<file path="src/rtl/decoder_pkg.sv">
// rtl/decoder_pkg.sv - shared constants and one-hot helper for decoder_n_scan
package decoder_pkg;

  // Mode pin encoding
  localparam logic MODE_DIRECT = 1'b0;
  localparam logic MODE_SCAN   = 1'b1;

  // Operating state encoding
  localparam logic [1:0] ST_OFF    = 2'b00;
  localparam logic [1:0] ST_DIRECT = 2'b01;
  localparam logic [1:0] ST_SCAN   = 2'b10;

  // Widest address the helper below can decode; instances slice the low OUTS bits.
  localparam int MAX_N    = 8;
  localparam int MAX_OUTS = 1 << MAX_N;

  // One-hot decode of an index into a MAX_OUTS-wide vector.
  function automatic logic [MAX_OUTS-1:0] onehot(input logic [MAX_N-1:0] idx);
    logic [MAX_OUTS-1:0] v;
    v      = '0;
    v[idx] = 1'b1;
    return v;
  endfunction

endpackage

</file>
<file path="src/rtl/scan_dwell_counter.sv">
// rtl/scan_dwell_counter.sv - dwell timer producing one tick every HOLD running cycles
module scan_dwell_counter
  import decoder_pkg::*;
#(
  parameter int HOLD = 4
) (
  input  logic clk,
  input  logic rst,
  input  logic run,
  output logic tick
);

  // A single-cycle dwell still needs one counter bit so the logic stays uniform.
  localparam int            DW   = (HOLD > 1) ? $clog2(HOLD) : 1;
  localparam logic [DW-1:0] LAST = DW'(HOLD - 1);

  logic [DW-1:0] dwell_q;
  logic [DW-1:0] dwell_d;

  // The last dwell cycle only counts while the scan is actually running.
  assign tick = run && (dwell_q == LAST);

  // Count 0..HOLD-1 while running, restart after the last cycle, clear when idle.
  always_comb begin
    dwell_d = dwell_q;
    if (!run) begin
      dwell_d = '0;
    end else if (tick) begin
      dwell_d = '0;
    end else begin
      dwell_d = dwell_q + 1'b1;
    end
  end

  // Dwell register with synchronous reset.
  always_ff @(posedge clk) begin
    if (rst) begin
      dwell_q <= '0;
    end else begin
      dwell_q <= dwell_d;
    end
  end

endmodule

</file>
<file path="src/rtl/decoder_n_scan.sv">
// rtl/decoder_n_scan.sv - registered N-to-2^N decoder with handshake and self-timed scan
module decoder_n_scan
  import decoder_pkg::*;
#(
  parameter  int N    = 2,
  parameter  int HOLD = 4,
  localparam int OUTS = 2 ** N
) (
  input  logic            clk,
  input  logic            rst,
  input  logic            en,
  input  logic            mode,
  input  logic            addr_valid,
  input  logic [N-1:0]    addr,
  output logic            addr_ready,
  output logic [OUTS-1:0] dout,
  output logic [N-1:0]    cur_idx,
  output logic            wrap
);

  logic [1:0]          state_q;
  logic [1:0]          state_d;
  logic [N-1:0]        cur_idx_q;
  logic [N-1:0]        cur_idx_d;
  logic [OUTS-1:0]     dout_q;
  logic [OUTS-1:0]     dout_d;
  logic                wrap_q;
  logic                wrap_d;

  logic                scan_now;
  logic                direct_now;
  logic                accept;
  logic                run;
  logic                tick;
  logic [MAX_N-1:0]    idx_ext;
  logic [MAX_OUTS-1:0] oh_full;

  // The state for this edge follows the pins directly; there are no transition guards.
  assign scan_now   = en && (mode == MODE_SCAN);
  assign direct_now = en && (mode == MODE_DIRECT);
  assign addr_ready = en && (mode == MODE_DIRECT) && !rst;
  assign accept     = direct_now && addr_valid;

  // The dwell timer only runs once SCAN has been held for at least one edge, so the
  // entry edge drives the current line and the full HOLD dwell starts after it.
  assign run = scan_now && (state_q == ST_SCAN);

  scan_dwell_counter #(
    .HOLD (HOLD)
  ) u_dwell (
    .clk  (clk),
    .rst  (rst),
    .run  (run),
    .tick (tick)
  );

  // Next state, index and wrap pulse; a mode change on the last dwell cycle cancels the step.
  always_comb begin
    state_d   = ST_OFF;
    cur_idx_d = cur_idx_q;
    wrap_d    = 1'b0;
    if (scan_now) begin
      state_d = ST_SCAN;
    end else if (direct_now) begin
      state_d = ST_DIRECT;
    end
    case (state_d)
      ST_DIRECT: begin
        if (accept) begin
          cur_idx_d = addr;
        end
      end
      ST_SCAN: begin
        if (tick) begin
          cur_idx_d = cur_idx_q + 1'b1;
          wrap_d    = (cur_idx_q == {N{1'b1}});
        end
      end
      default: begin
        cur_idx_d = cur_idx_q;
      end
    endcase
  end

  // Decode the index the output will carry after this edge.
  always_comb begin
    idx_ext          = '0;
    idx_ext[N-1:0]   = cur_idx_d;
    oh_full          = onehot(idx_ext);
  end

  generate
    if (OUTS < MAX_OUTS) begin : g_oh_hi
      logic unused_oh_hi;
      assign unused_oh_hi = ^oh_full[MAX_OUTS-1:OUTS];
    end
  endgenerate

  // Output line selection: blank when off, refresh on accept or while scanning, else hold.
  always_comb begin
    dout_d = dout_q;
    case (state_d)
      ST_DIRECT: begin
        if (accept) begin
          dout_d = oh_full[OUTS-1:0];
        end
      end
      ST_SCAN: begin
        dout_d = oh_full[OUTS-1:0];
      end
      default: begin
        dout_d = '0;
      end
    endcase
  end

  // State and output registers; reset wins over every other input.
  always_ff @(posedge clk) begin
    if (rst) begin
      state_q   <= ST_OFF;
      cur_idx_q <= '0;
      dout_q    <= '0;
      wrap_q    <= 1'b0;
    end else begin
      state_q   <= state_d;
      cur_idx_q <= cur_idx_d;
      dout_q    <= dout_d;
      wrap_q    <= wrap_d;
    end
  end

  assign dout    = dout_q;
  assign cur_idx = cur_idx_q;
  assign wrap    = wrap_q;

endmodule

</file>
<file path="config.mk">
export PLATFORM = asap7
export DESIGN_NAME = decoder_n_scan
export DESIGN_NICKNAME = d
export VERILOG_FILES = /design/src/rtl/decoder_pkg.sv /design/src/rtl/scan_dwell_counter.sv /design/src/rtl/decoder_n_scan.sv
export SDC_FILE = /design/constraint.sdc
export NUM_CORES = 1
export LEC_CHECK = 0
export ABC_AREA = 1
export BUFFER_PORTS_ARGS = -buffer_cell BUFx3_ASAP7_75t_R
export CAP_MARGIN = 20
export CORE_UTILIZATION = 45
export CORNER = BC
export CTS_CLUSTER_DIAMETER = 40
export DETAILED_ROUTE_END_ITERATION = 8
export GPL_TIMING_DRIVEN = 0
export PLACE_DENSITY = 0.69
export SYNTH_ARGS = -nofsm -noshare
export SYNTH_HDL_FRONTEND = slang
export SYNTH_HIERARCHICAL = 1
export SYNTH_MINIMUM_KEEP_SIZE = 0
export SYNTH_SLANG_ARGS = --single-unit
</file>
<file path="constraint.sdc">
# times in ps, capacitances in fF
create_clock -name clk -period 249 [get_ports clk]
set_input_delay 49.8 -clock clk [delete_from_list [all_inputs] [get_ports clk]]
set_output_delay 49.8 -clock clk [all_outputs]
set_load 1 [all_outputs]
</file>
# Word-level counts from Yosys, hierarchy flattened
# Cells that the tools add are included.
# word_totals
output_inout_bits,8
register_bits,11
inputBits,7
elab_cells,38
# classes
bitwise,4
n_addsub,2
n_mux,9
eq_ne,6
n_lt_le_gt_ge,2
n_reduce_logical,10
# op_table
cell,n
"2-bit by 9-bit less-than comparator with 1-bit output, second input constant",1
"2-bit equality test, second input constant",4
4-bit case mux with 2 select lines,1
1-bit logical AND,7
2-bit two-way mux,3
3-bit OR reduction,2
"2-bit by 1-bit adder with 2-bit output, second input constant",2
4-bit two-way mux,1
1-bit inverter,4
2-bit case mux with 2 select lines,1
1-bit demux with 2-bit select,1
"2-bit by 1-bit equality test with 1-bit output, second input constant",1
"2-bit by 1-bit greater-or-equal comparator with 1-bit output, second input constant",1
1-bit two-way mux,2
"2-bit inequality test, second input constant",1
1-bit zero test,1

# Depth between registers and ports, before layout
# Gate-level depths: netlist (run 1).
# logic_depth
word_depth,12
depth_mapped,9
depth_no_buf,9

# Cells and area by module
# The synthesis (run 1) kept the hierarchy.
# modules_own_cells
mod,cells_each,seq_area_each_um2,instances,area_per_inst_um2
decoder_n_scan,73,2.624,1,8.631
scan_dwell_counter,9,0.583,1,1.239

# Worst setup path before layout (run 1)
# OpenSTA, ideal clock, no wires.
# synth_path
path_kind,in2reg
start,in en
end,"reg dout_q[3], in the netlist dout[3]"
path_slack_ps,55.8
required_ps,238.0
setup_time_ps,11.0
path_stages,9
path_buffers,1
arrival_ps,182.2
cell_sequence,BUFx6f -> AND4x1 -> AND2x2 -> AND2x2 -> NOR2x1 -> OAI21x1 -> INVx1 -> OAI21x1 -> OAI21x1
# synth_via
elab_chain_cells,11
elab_cells_between_ends,20
classes_between,order compare (2); eq/ne (3); mux (9); reduce/logical (6)
# synth_lines
item,line_no,text
"start, declared",decoder_n_scan.sv:11,"input logic en,"
1-bit logical AND (*),decoder_n_scan.sv:39,assign scan_now = en && (mode == MODE_SCAN);
1-bit logical AND (*),decoder_n_scan.sv:46,assign run = scan_now && (state_q == ST_SCAN);
via run,decoder_n_scan.sv:33,logic run;
1-bit logical AND (*),scan_dwell_counter.sv:21,assign tick = run && (dwell_q == LAST);
via tick,decoder_n_scan.sv:34,logic tick;
2-bit two-way mux (*),decoder_n_scan.sv:74,if (tick) begin
2-bit case mux with 2 select lines (*),decoder_n_scan.sv:67,case (state_d)
2-bit by 9-bit less-than comparator with 1-bit output (implied by the code) or 2-bit by 1-bit greater-or-equal comparator with 1-bit output (tied branches),decoder_pkg.sv:21,v[idx] = 1'b1;
1-bit logical AND (implied by the code),decoder_pkg.sv:21,
1-bit two-way mux (implied by the code),decoder_pkg.sv:21,
1-bit demux with 2-bit select (*),decoder_pkg.sv:21,
4-bit two-way mux,decoder_n_scan.sv:104,if (accept) begin
4-bit case mux with 2 select lines (*),decoder_n_scan.sv:102,case (state_d)
"end signal, assigned",decoder_n_scan.sv:127,dout_q <= dout_d;
"end, declared",decoder_n_scan.sv:25,logic [OUTS-1:0] dout_q;
# The timed path passes the listed nets; every way through them passes the cells marked *. The select of a mux whose other input is x is not followed.
# A chain may end at the register's enable or synchronous reset.

# Final worst setup path (run 1)
# layout_path
start,in mode
end,out addr_ready
# layout_via
elab_chain_cells,3
# layout_lines
item,line_no,text
"start, declared",decoder_n_scan.sv:12,"input logic mode,"
1-bit inverter,decoder_n_scan.sv:41,assign addr_ready = en && (mode == MODE_DIRECT) && !rst;
1-bit logical AND (2 in series),decoder_n_scan.sv:41,
"end, declared",decoder_n_scan.sv:15,"output logic addr_ready,"
# No other way between the ends.

==> results of run 1 <==
-- cell usage after synthesis --
cell type,count
AND2x2,3
AND3x1,3
AND4x1,1
AOI21x1,1
BUFx2,3
BUFx6f,1
DFFHQNx1,11
INVx1,12
INVx2,5
NAND2x1,7
NAND2x2,1
NAND3x1,5
NOR2x1,11
NOR2x2,2
NOR3x1,3
OA21x2,1
OAI21x1,8
OR4x1,4
-- cell type report --
| type | instances | area [sq um] |
|---|---|---|
| Buffer | 4 | 0.365 |
| Clock buffer | 4 | 0.292 |
| Fill cell | 130 | 9.11 |
| Inverter | 17 | 0.816 |
| Multi-Input combinational cell | 50 | 5.48 |
| Sequential cell | 11 | 3.21 |
| Tap cell | 34 | 0.991 |
| Timing Repair Buffer | 12 | 1.05 |
-- layer usage --
metal / part of all wire (%) / vias to the layer above / GRT usage (%)
M1: - / 287 / -
M2: 38 / 333 / 8.40
M3: 49 / 22 / 9.08
M4: 7.0 / 14 / 3.50
M5: 4.9 / 0 / 1.59
M6: 0 / 0 / 0
M7: 0 / - / 0
-- flip-flops by register name, summed over array words and instances (netlist names) --
signal           flops
cur_idx              2
dout                 4
wrap                 1
u_dwell/dwell_q      2
state_q              2
-- path summary, 6_finish.rpt --
path	slack [ps]	end	cells after the start
worst max-delay path	74	addr_ready	5
worst min-delay path	33	u_dwell/dwell_q[0]	3
worst max register to register	78	dout[2]	9
worst min register to register	41	u_dwell/dwell_q[0]	1
-- critical path: stages --
cell	delay (ps)
BUFx3	14
INVx2	10
NAND2x2	24
NOR2x1	12
BUFx3	14
-- stage by stage --
step	hold slack, ps	utilization (%)	power (mW)	area, sq um	instances
6_report	33.1	57.3	0.137	12.2	132
5_1_grt	31.8	57.3	0.142	12.2	132
4_1_cts	32.6	57.3	0.138	12.2	132
3_5_place_dp	41.2	55.9	0.0968	11.9	128
3_3_place_gp	40.4	55.9	0.0967	11.9	128
2_1_floorplan	39.1	-	0.0903	9.87	82
-- logic make-up (layout without fill, tap and decap cells) --
group           after synthesis  after routing
flops                        11             11
compound gates               10             10
buf+inv                      21             37
simple gates                 40             40
-- power by group through the flow --
| stage | clock, mW | sequential, mW | combinational [mW] |
|---|---|---|---|
| global route | 0.0461 | 0.0697 | 0.0259 |
| global placement | 0 | 0.0720 | 0.0247 |
| floorplan | 0 | 0.0719 | 0.0184 |
| finish | 0.0431 | 0.0697 | 0.0246 |
| detailed placement | 0 | 0.0720 | 0.0248 |
| CTS | 0.0438 | 0.0697 | 0.0249 |
==> results.cfg, run 1 <==
[run_status]
outcome = finished clean

[yosys]
synth-seq-cells = 11
synth-adder-area-share_pct = 0
netlist.area_leader.share_pct = 32.5
yosys.area.top_type = DFFHQNx1
synth-simple-area-share_pct = 43.9
synth_comb_area_leader = simple AND/OR/NAND/NOR gates
synth.cell_area_sq_um = 9.87
yosysWarnings = 33
syn_area_per_cell_sq_um = 0.120
yosysSeqAreaShare_pct = 32.5
synth-compound-area-share_pct = 11.7
synth_xor_area_share_pct = 0
yosysUniqueCellTypes = 18
synth_area_leaders = DFFHQNx1 32%, NOR2x1 9.7%, OAI21x1 9.5%
syn_inst = 82
syn-num-nets = 89

[critical_path]
crit_path_end_kind = output port
arrival_ps = 125
required_ps = 199
start_kind = input port
cp_max_fo = 10
path_class = input port to output port
cp-startpoint = mode
worstReg2RegStart = state_q[1]

[power]
ir_worst_vdd_uv = 3120
powerDensity_nw_per_um2 = 11300
power_leakage_nw = 7.08
switching_share_pct = 27.7
p_clk_share_pct = 31.4
p_int_mw = 0.0994
pwr-share-comb_pct = 17.9
power.share.sequential_pct = 50.7
p_sw_mw = 0.0380

[sta]
max_freq_ghz = 5.71
period_share_pct = 70.3
fin_ws_ps = 73.9
drv_slew = 0
slew_headroom_pct = 86.0
final.setup.tns_ps = 0
hold_viol = 0
layout_min_cycle_time_ps = 175
rsz0062_at_grt = false
clock_skew_ps = 1.63
worst_pin_slew_ps = 44.6
setup_viol_count_final = 0

[floorplanning]
die_w_microns = 6.68
io_pins = 15
core_area_sq_um = 21.3
dieArea_sq_um = 44.7
row_count = 17
die_h_microns = 6.68
start_util_pct = 46.3

[clock_tree]
h-tree-depth = 1
cts_setup_buffers = 0
clkLatencyLatePin_ps = 29
cts_made_buffers = 3
cts_max_path_buffers = 2
ctsHoldBuffers = 0
cts_tree = built
cts-resized-gates = 0
path_clk_slew_ps = 15
cts_root_buf = BUFx2
cts_sinks = 11

[drt]
dr.pass1.iters = 3
vias = 656
drc = 0
wl_m3_microns = 69
routedWlPerCell_microns = 1.08
drt-total-wl_microns = 142
initialDrtViolationCount = 7
route.m4.wl_microns = 10
ant_nets = 0
vias_per_cell = 4.97
wl_m2_microns = 54

[job]
maxCapViolations = 0

[final_layout]
fin_nets = 106
n_antenna_cell = 0
drive_above_1_share_pct = 32.7
final_cell_mix = 12 x INVx1, 12 x BUFx3, 11 x NOR2x1, 11 x DFFHQNx1, 8 x OAI21x1
synthToLayoutAreaGrowth_pct = 23.6

[place]
post-place-ws_ps = 46.2
hpwl_microns = 122
portBuffers = 12
gp_congestion = 0.503

[min_path]
hold_start = rst
min_path_type = input port to flop

[global_routing]
grt_pass1_wl_microns = 250
grt_pass1_vias = 698
track_usage_pct = 4.59
gr-total-overflow = 0
grt_max_degree = 11
(Power assumes the default switching activity.)
==> inputs of run 2 (changes only) <==
==> constraint.sdc (replaced) <==
# times in ps, capacitances in fF
create_clock -name clk -period 170 [get_ports clk]
set_input_delay 34 -clock clk [delete_from_list [all_inputs] [get_ports clk]]
set_output_delay 34 -clock clk [all_outputs]
set_load 1 [all_outputs]
==> run 2 against run 1 <==
Compared with the run above:
- setup slack got worse by 69 ps
- power increased by 47%
- sequential power increased by 46%
- combinational power increased by 53%
- first-iteration DRC count increased by 71%
- register-to-register slack got worse by 73 ps
- largest power group unchanged
- die area unchanged
- highest routed layer unchanged
- global-route usage about the same
- clock power increased by 45%
- worst hold slack got worse by 16 ps
- non-clock buffer count increased by 1
- sequential cell count unchanged
==> results.cfg, run 2 (synthesis gave the netlist of run 1 again) <==
[final_layout]
fin_area_sq_um = 12.5
final_cell_mix = 13 x BUFx3, 12 x INVx1, 11 x NOR2x1, 11 x DFFHQNx1, 8 x OAI21x1
n_fill_cell = 131
fin_nets = 107
synthToLayoutAreaGrowth_pct = 26.9
finish.utilization_pct = 58.8
n_antenna_cell = 0
final_common_cell = BUFx3
largest_register_ffs = 4
drive_above_1_share_pct = 34.3

[run_status]
outcome = finished clean

[drt]
drc = 0
vias = 677
initialDrtViolationCount = 12
drt-total-wl_microns = 145
ant_nets = 0
vias_per_cell = 5.09
wl_m3_microns = 79
routedWlPerCell_microns = 1.09
wl_m2_microns = 50
route.m4.wl_microns = 9
dr.pass1.iters = 2

[sta]
max_freq_ghz = 6.07
rsz0062_at_grt = false
clock_skew_ps = 1.55
hold_viol = 0
layout_min_cycle_time_ps = 165
worst_pin_slew_ps = 45.0
setup_viol_count_final = 0
final.setup.tns_ps = 0
slew_headroom_pct = 85.9
period_share_pct = 96.9
drv_slew = 0

[floorplanning]
dieArea_sq_um = 44.7
start_util_pct = 46.3
io_pins = 15
die_h_microns = 6.68
die_w_microns = 6.68
core_area_sq_um = 21.3
row_count = 17

[critical_path]
path_class = flop to flop
crit_path_end_kind = flop
crit_chain = NOR2x1 > AND2x2 > AND2x4 > AOI21x1 > NAND2x1 > INVx1 > OAI21x1 > OAI21x1
start_kind = flop
cp_common_cell = OAI21x1
worstReg2RegStart = u_dwell/dwell_q[0]
arrival_ps = 184
crit_family = simple AND/OR/NAND/NOR gates
cp_max_fo = 3
cp-startpoint = u_dwell/dwell_q[0]
required_ps = 189
max_stage_delay_ps = 44
critPathBufInv = 1
crit_slowest_cell = DFFHQNx1

[clock_tree]
clkLatencyLatePin_ps = 29
cts_tree = built
cts_sinks = 11
cts_made_buffers = 3
cts_max_path_buffers = 2
cts_root_buf = BUFx2
h-tree-depth = 1
path_clk_slew_ps = 15

[place]
hpwl_microns = 124
portBuffers = 12
placed_area_sq_um = 12.1
gp_congestion = 0.491

[global_routing]
track_usage_pct = 4.57
grt_pass1_vias = 695
grt_pass1_wl_microns = 251
grt_max_degree = 11
gr-total-overflow = 0

[min_path]
min_path_type = input port to flop
hold_start = rst

[power]
total_power_mw = 0.202
power_leakage_nw = 7.46
powerDensity_nw_per_um2 = 16100
ir_worst_vdd_uv = 6620

[job]
maxCapViolations = 0
==> run 2: layout make-up <==
type | count | area [sq um] | area share, %
inverter | 17 | 0.816 | 6.52
clock buffer | 4 | 0.292 | 2.33
multi-input combinational | 50 | 5.60 | 44.7
tap | 34 | 0.991 | 7.92
timing repair buffer | 13 | 1.14 | 9.08
sequential | 11 | 3.21 | 25.6
buffer | 4 | 0.481 | 3.84
==> run 2: per-stage QoR <==
stage | cells | setup slack (ps) | hold WS [ps]
floorplan | 82 | -1.40 | 35.2
global placement | 128 | -13.2 | 40.4
detailed placement | 128 | -14.4 | 40.6
CTS | 133 | 3.69 | 17.0
global route | 133 | 0.264 | 16.2
finish | 133 | 5.28 | 17.4
==> run 2: power breakdown <==
group	internal (mW)	switching [mW]
registers	0.101	0.00149
clock network	0.0312	0.0312
logic	0.0150	0.0225
==> run 2: routing by layer <==
| metal | vias to the layer above | share of wire, % | GRT usage, % |
|---|---|---|---|
| M1 | 289 | - | - |
| M2 | 352 | 34 | 7.87 |
| M3 | 23 | 54 | 9.67 |
| M4 | 13 | 6.2 | 2.92 |
| M5 | 0 | 4.1 | 1.89 |
| M6 | 0 | 0 | 0 |
| M7 | - | 0 | 0 |
==> run 2: repair_timing <==
action,CTS,global route
endpoints found under the setup margin,2,2
gates resized for setup,0,1
hold endpoints to repair,0,0
pin swaps,1,3
setup buffers,1,0
hold buffers,0,0
==> run 2: tightest hold or removal path, delay by kind of cell <==
family | cells | cell delay, ps
and+or+nand+nor | 1 | 10
buffers and inverters | 2 | 15
==> run 2: final timing paths <==
kind,to,slack (ps),cells after the start
worst min-delay path,u_dwell/dwell_q[0],17,3
worst min register to register,u_dwell/dwell_q[0],41,1
worst max register to register,dout[3],5,8
worst max-delay path,dout[3],5,8
==> inputs of run 3 (changes only) <==
--- a/config.mk
+++ b/config.mk
@@ -12,8 +12,10 @@
 export CORNER = BC
 export CTS_CLUSTER_DIAMETER = 40
 export DETAILED_ROUTE_END_ITERATION = 8
+export GPL_ROUTABILITY_DRIVEN = 0
 export GPL_TIMING_DRIVEN = 0
 export PLACE_DENSITY = 0.69
+export REMOVE_ABC_BUFFERS = 1
 export SYNTH_ARGS = -nofsm -noshare
 export SYNTH_HDL_FRONTEND = slang
 export SYNTH_HIERARCHICAL = 1
==> constraint.sdc (replaced) <==
# times in ps, capacitances in fF
create_clock -name clk -period 210 [get_ports clk]
set_input_delay 42 -clock clk [delete_from_list [all_inputs] [get_ports clk]]
set_output_delay 42 -clock clk [all_outputs]
set_load 1 [all_outputs]
==> run 3 against run 2 <==
Compared with the run above:
- sequential cell count is the same
- clock skew is essentially flat
- via count shrank 1.3%
- setup slack gained 35 ps
- sequential power shrank 18%
- wire length grew 4.8%
- largest power group unchanged
- first-iteration DRC count shrank 67%
- combinational power shrank 26%
- maximum frequency shrank 3.2%
- utilization shrank 2.4 points
- sequential share of layout area grew 1.1 points
==> results.cfg, run 3 (synthesis gave the netlist of run 1 again) <==
[run_status]
outcome = finished clean

[global_routing]
grt_max_degree = 11
m2_usage_pct = 9.16
top_usage_layer = M3
grt_pass1_wl_microns = 274
grt_use_m4_pct = 3.21
track_usage_pct = 5.06
gr-total-overflow = 0
gr-usage-m3_pct = 10.4
grt_pass1_vias = 703

[critical_path]
cp_max_fo = 3
start_kind = flop
crit_path_end_kind = flop
arrival_ps = 199
crit_chain = INVx1 > AND4x1 > AND2x2 > AND2x2 > NOR2x1 > OAI21x1 > INVx1 > OAI21x1 > OAI21x1
required_ps = 239
max_stage_delay_ps = 35
worstReg2RegStart = state_q[1]
path_class = flop to flop
cp-startpoint = state_q[1]
crit_slowest_cell = DFFHQNx1
critPathBufInv = 2
crit_family = simple AND/OR/NAND/NOR gates
cp_common_cell = OAI21x1

[final_layout]
largest_register_ffs = 4
synthToLayoutAreaGrowth_pct = 21.7
n_antenna_cell = 0
fin_nets = 104
finalNonFillerCells = 130
drive_above_1_share_pct = 31.3
finish.utilization_pct = 56.4
final_common_cell = BUFx3
final_cell_mix = 14 x BUFx3, 12 x INVx1, 11 x NOR2x1, 11 x DFFHQNx1, 8 x OAI21x1

[clock_tree]
cts_sinks = 11
clkLatencyLatePin_ps = 29
cts_root_buf = BUFx2
cts_tree = built
cts-resized-gates = 0
cts_setup_buffers = 0
cts_max_path_buffers = 2
h-tree-depth = 1
cts_made_buffers = 3
ctsHoldBuffers = 0
path_clk_slew_ps = 15

[floorplanning]
io_pins = 15
die_w_microns = 6.68
row_count = 17
die_h_microns = 6.68
core_area_sq_um = 21.3
start_util_pct = 46.3
dieArea_sq_um = 44.7

[drt]
routedWlPerCell_microns = 1.17
vias_per_cell = 5.14
vias = 668
drc = 0
ant_nets = 0
drt-total-wl_microns = 152
initialDrtViolationCount = 4
dr.pass1.iters = 2

[place]
portBuffers = 14
placed_cells_incl_taps = 126
hpwl_microns = 128

[job]
maxCapViolations = 0

[sta]
drv_slew = 0
period_share_pct = 81.0
rsz0062_at_grt = false
clock_skew_ps = 1.56
setup_viol_count_final = 0
final.setup.tns_ps = 0
slew_headroom_pct = 85.4
hold_viol = 0
layout_min_cycle_time_ps = 170
whs_ps = 26.0
max_freq_ghz = 5.88
worst_pin_slew_ps = 46.8

[power]
ir_worst_vdd_uv = 4900
power_leakage_nw = 6.90
p_clk_share_pct = 31.8
p_sw_mw = 0.0457
p_int_mw = 0.117
total_power_mw = 0.163
power.share.sequential_pct = 51.1
pwr-share-comb_pct = 17.1
switching_share_pct = 28.1
powerDensity_nw_per_um2 = 13600

[min_path]
min_path_type = input port to flop
hold_start = rst
-- run 3: final timing paths --
kind	to	slack (ps)	depth (start not counted)
hold / removal	state_q[0]	26	2
setup reg to reg	dout[3]	40	9
hold reg to reg	u_dwell/dwell_q[0]	41	1
setup / recovery	dout[3]	40	9
-- run 3: stage by stage --
step / area [sq um] / setup slack [ps]
after floorplan: 9.51 / 37.1
after global placement: 11.7 / 10.6
after detailed placement: 11.7 / 9.19
after CTS: 12.0 / 38.6
after global routing: 12.0 / 32.1
final: 12.0 / 39.8
-- run 3: routing by layer --
layer	vias up	share of wire (%)	wire length (microns)
M1	283	-	-
M2	349	38	58
M3	26	51	77
M4	10	6.6	10
M5	0	3.3	5
M6	0	0	0
M7	-	0	0
-- run 3: power groups by stage --
stage / Combinational (mW) / Sequential [mW] / Clock, mW
after global placement: 0.0279 / 0.0859 / 0
after detailed placement: 0.0281 / 0.0860 / 0
after floorplan: 0.0162 / 0.0857 / 0
after CTS: 0.0281 / 0.0833 / 0.0526
final: 0.0278 / 0.0832 / 0.0518
after global routing: 0.0293 / 0.0833 / 0.0550
-- run 3: final cells by class --
| type | instances | area (sq um) |
|---|---|---|
| Fill cell | 132 | 9.30 |
| Multi-Input combinational cell | 50 | 5.48 |
| Sequential cell | 11 | 3.21 |
| Timing Repair Buffer | 14 | 1.22 |
| Tap cell | 34 | 0.991 |
| Inverter | 17 | 0.816 |
| Clock buffer | 4 | 0.292 |
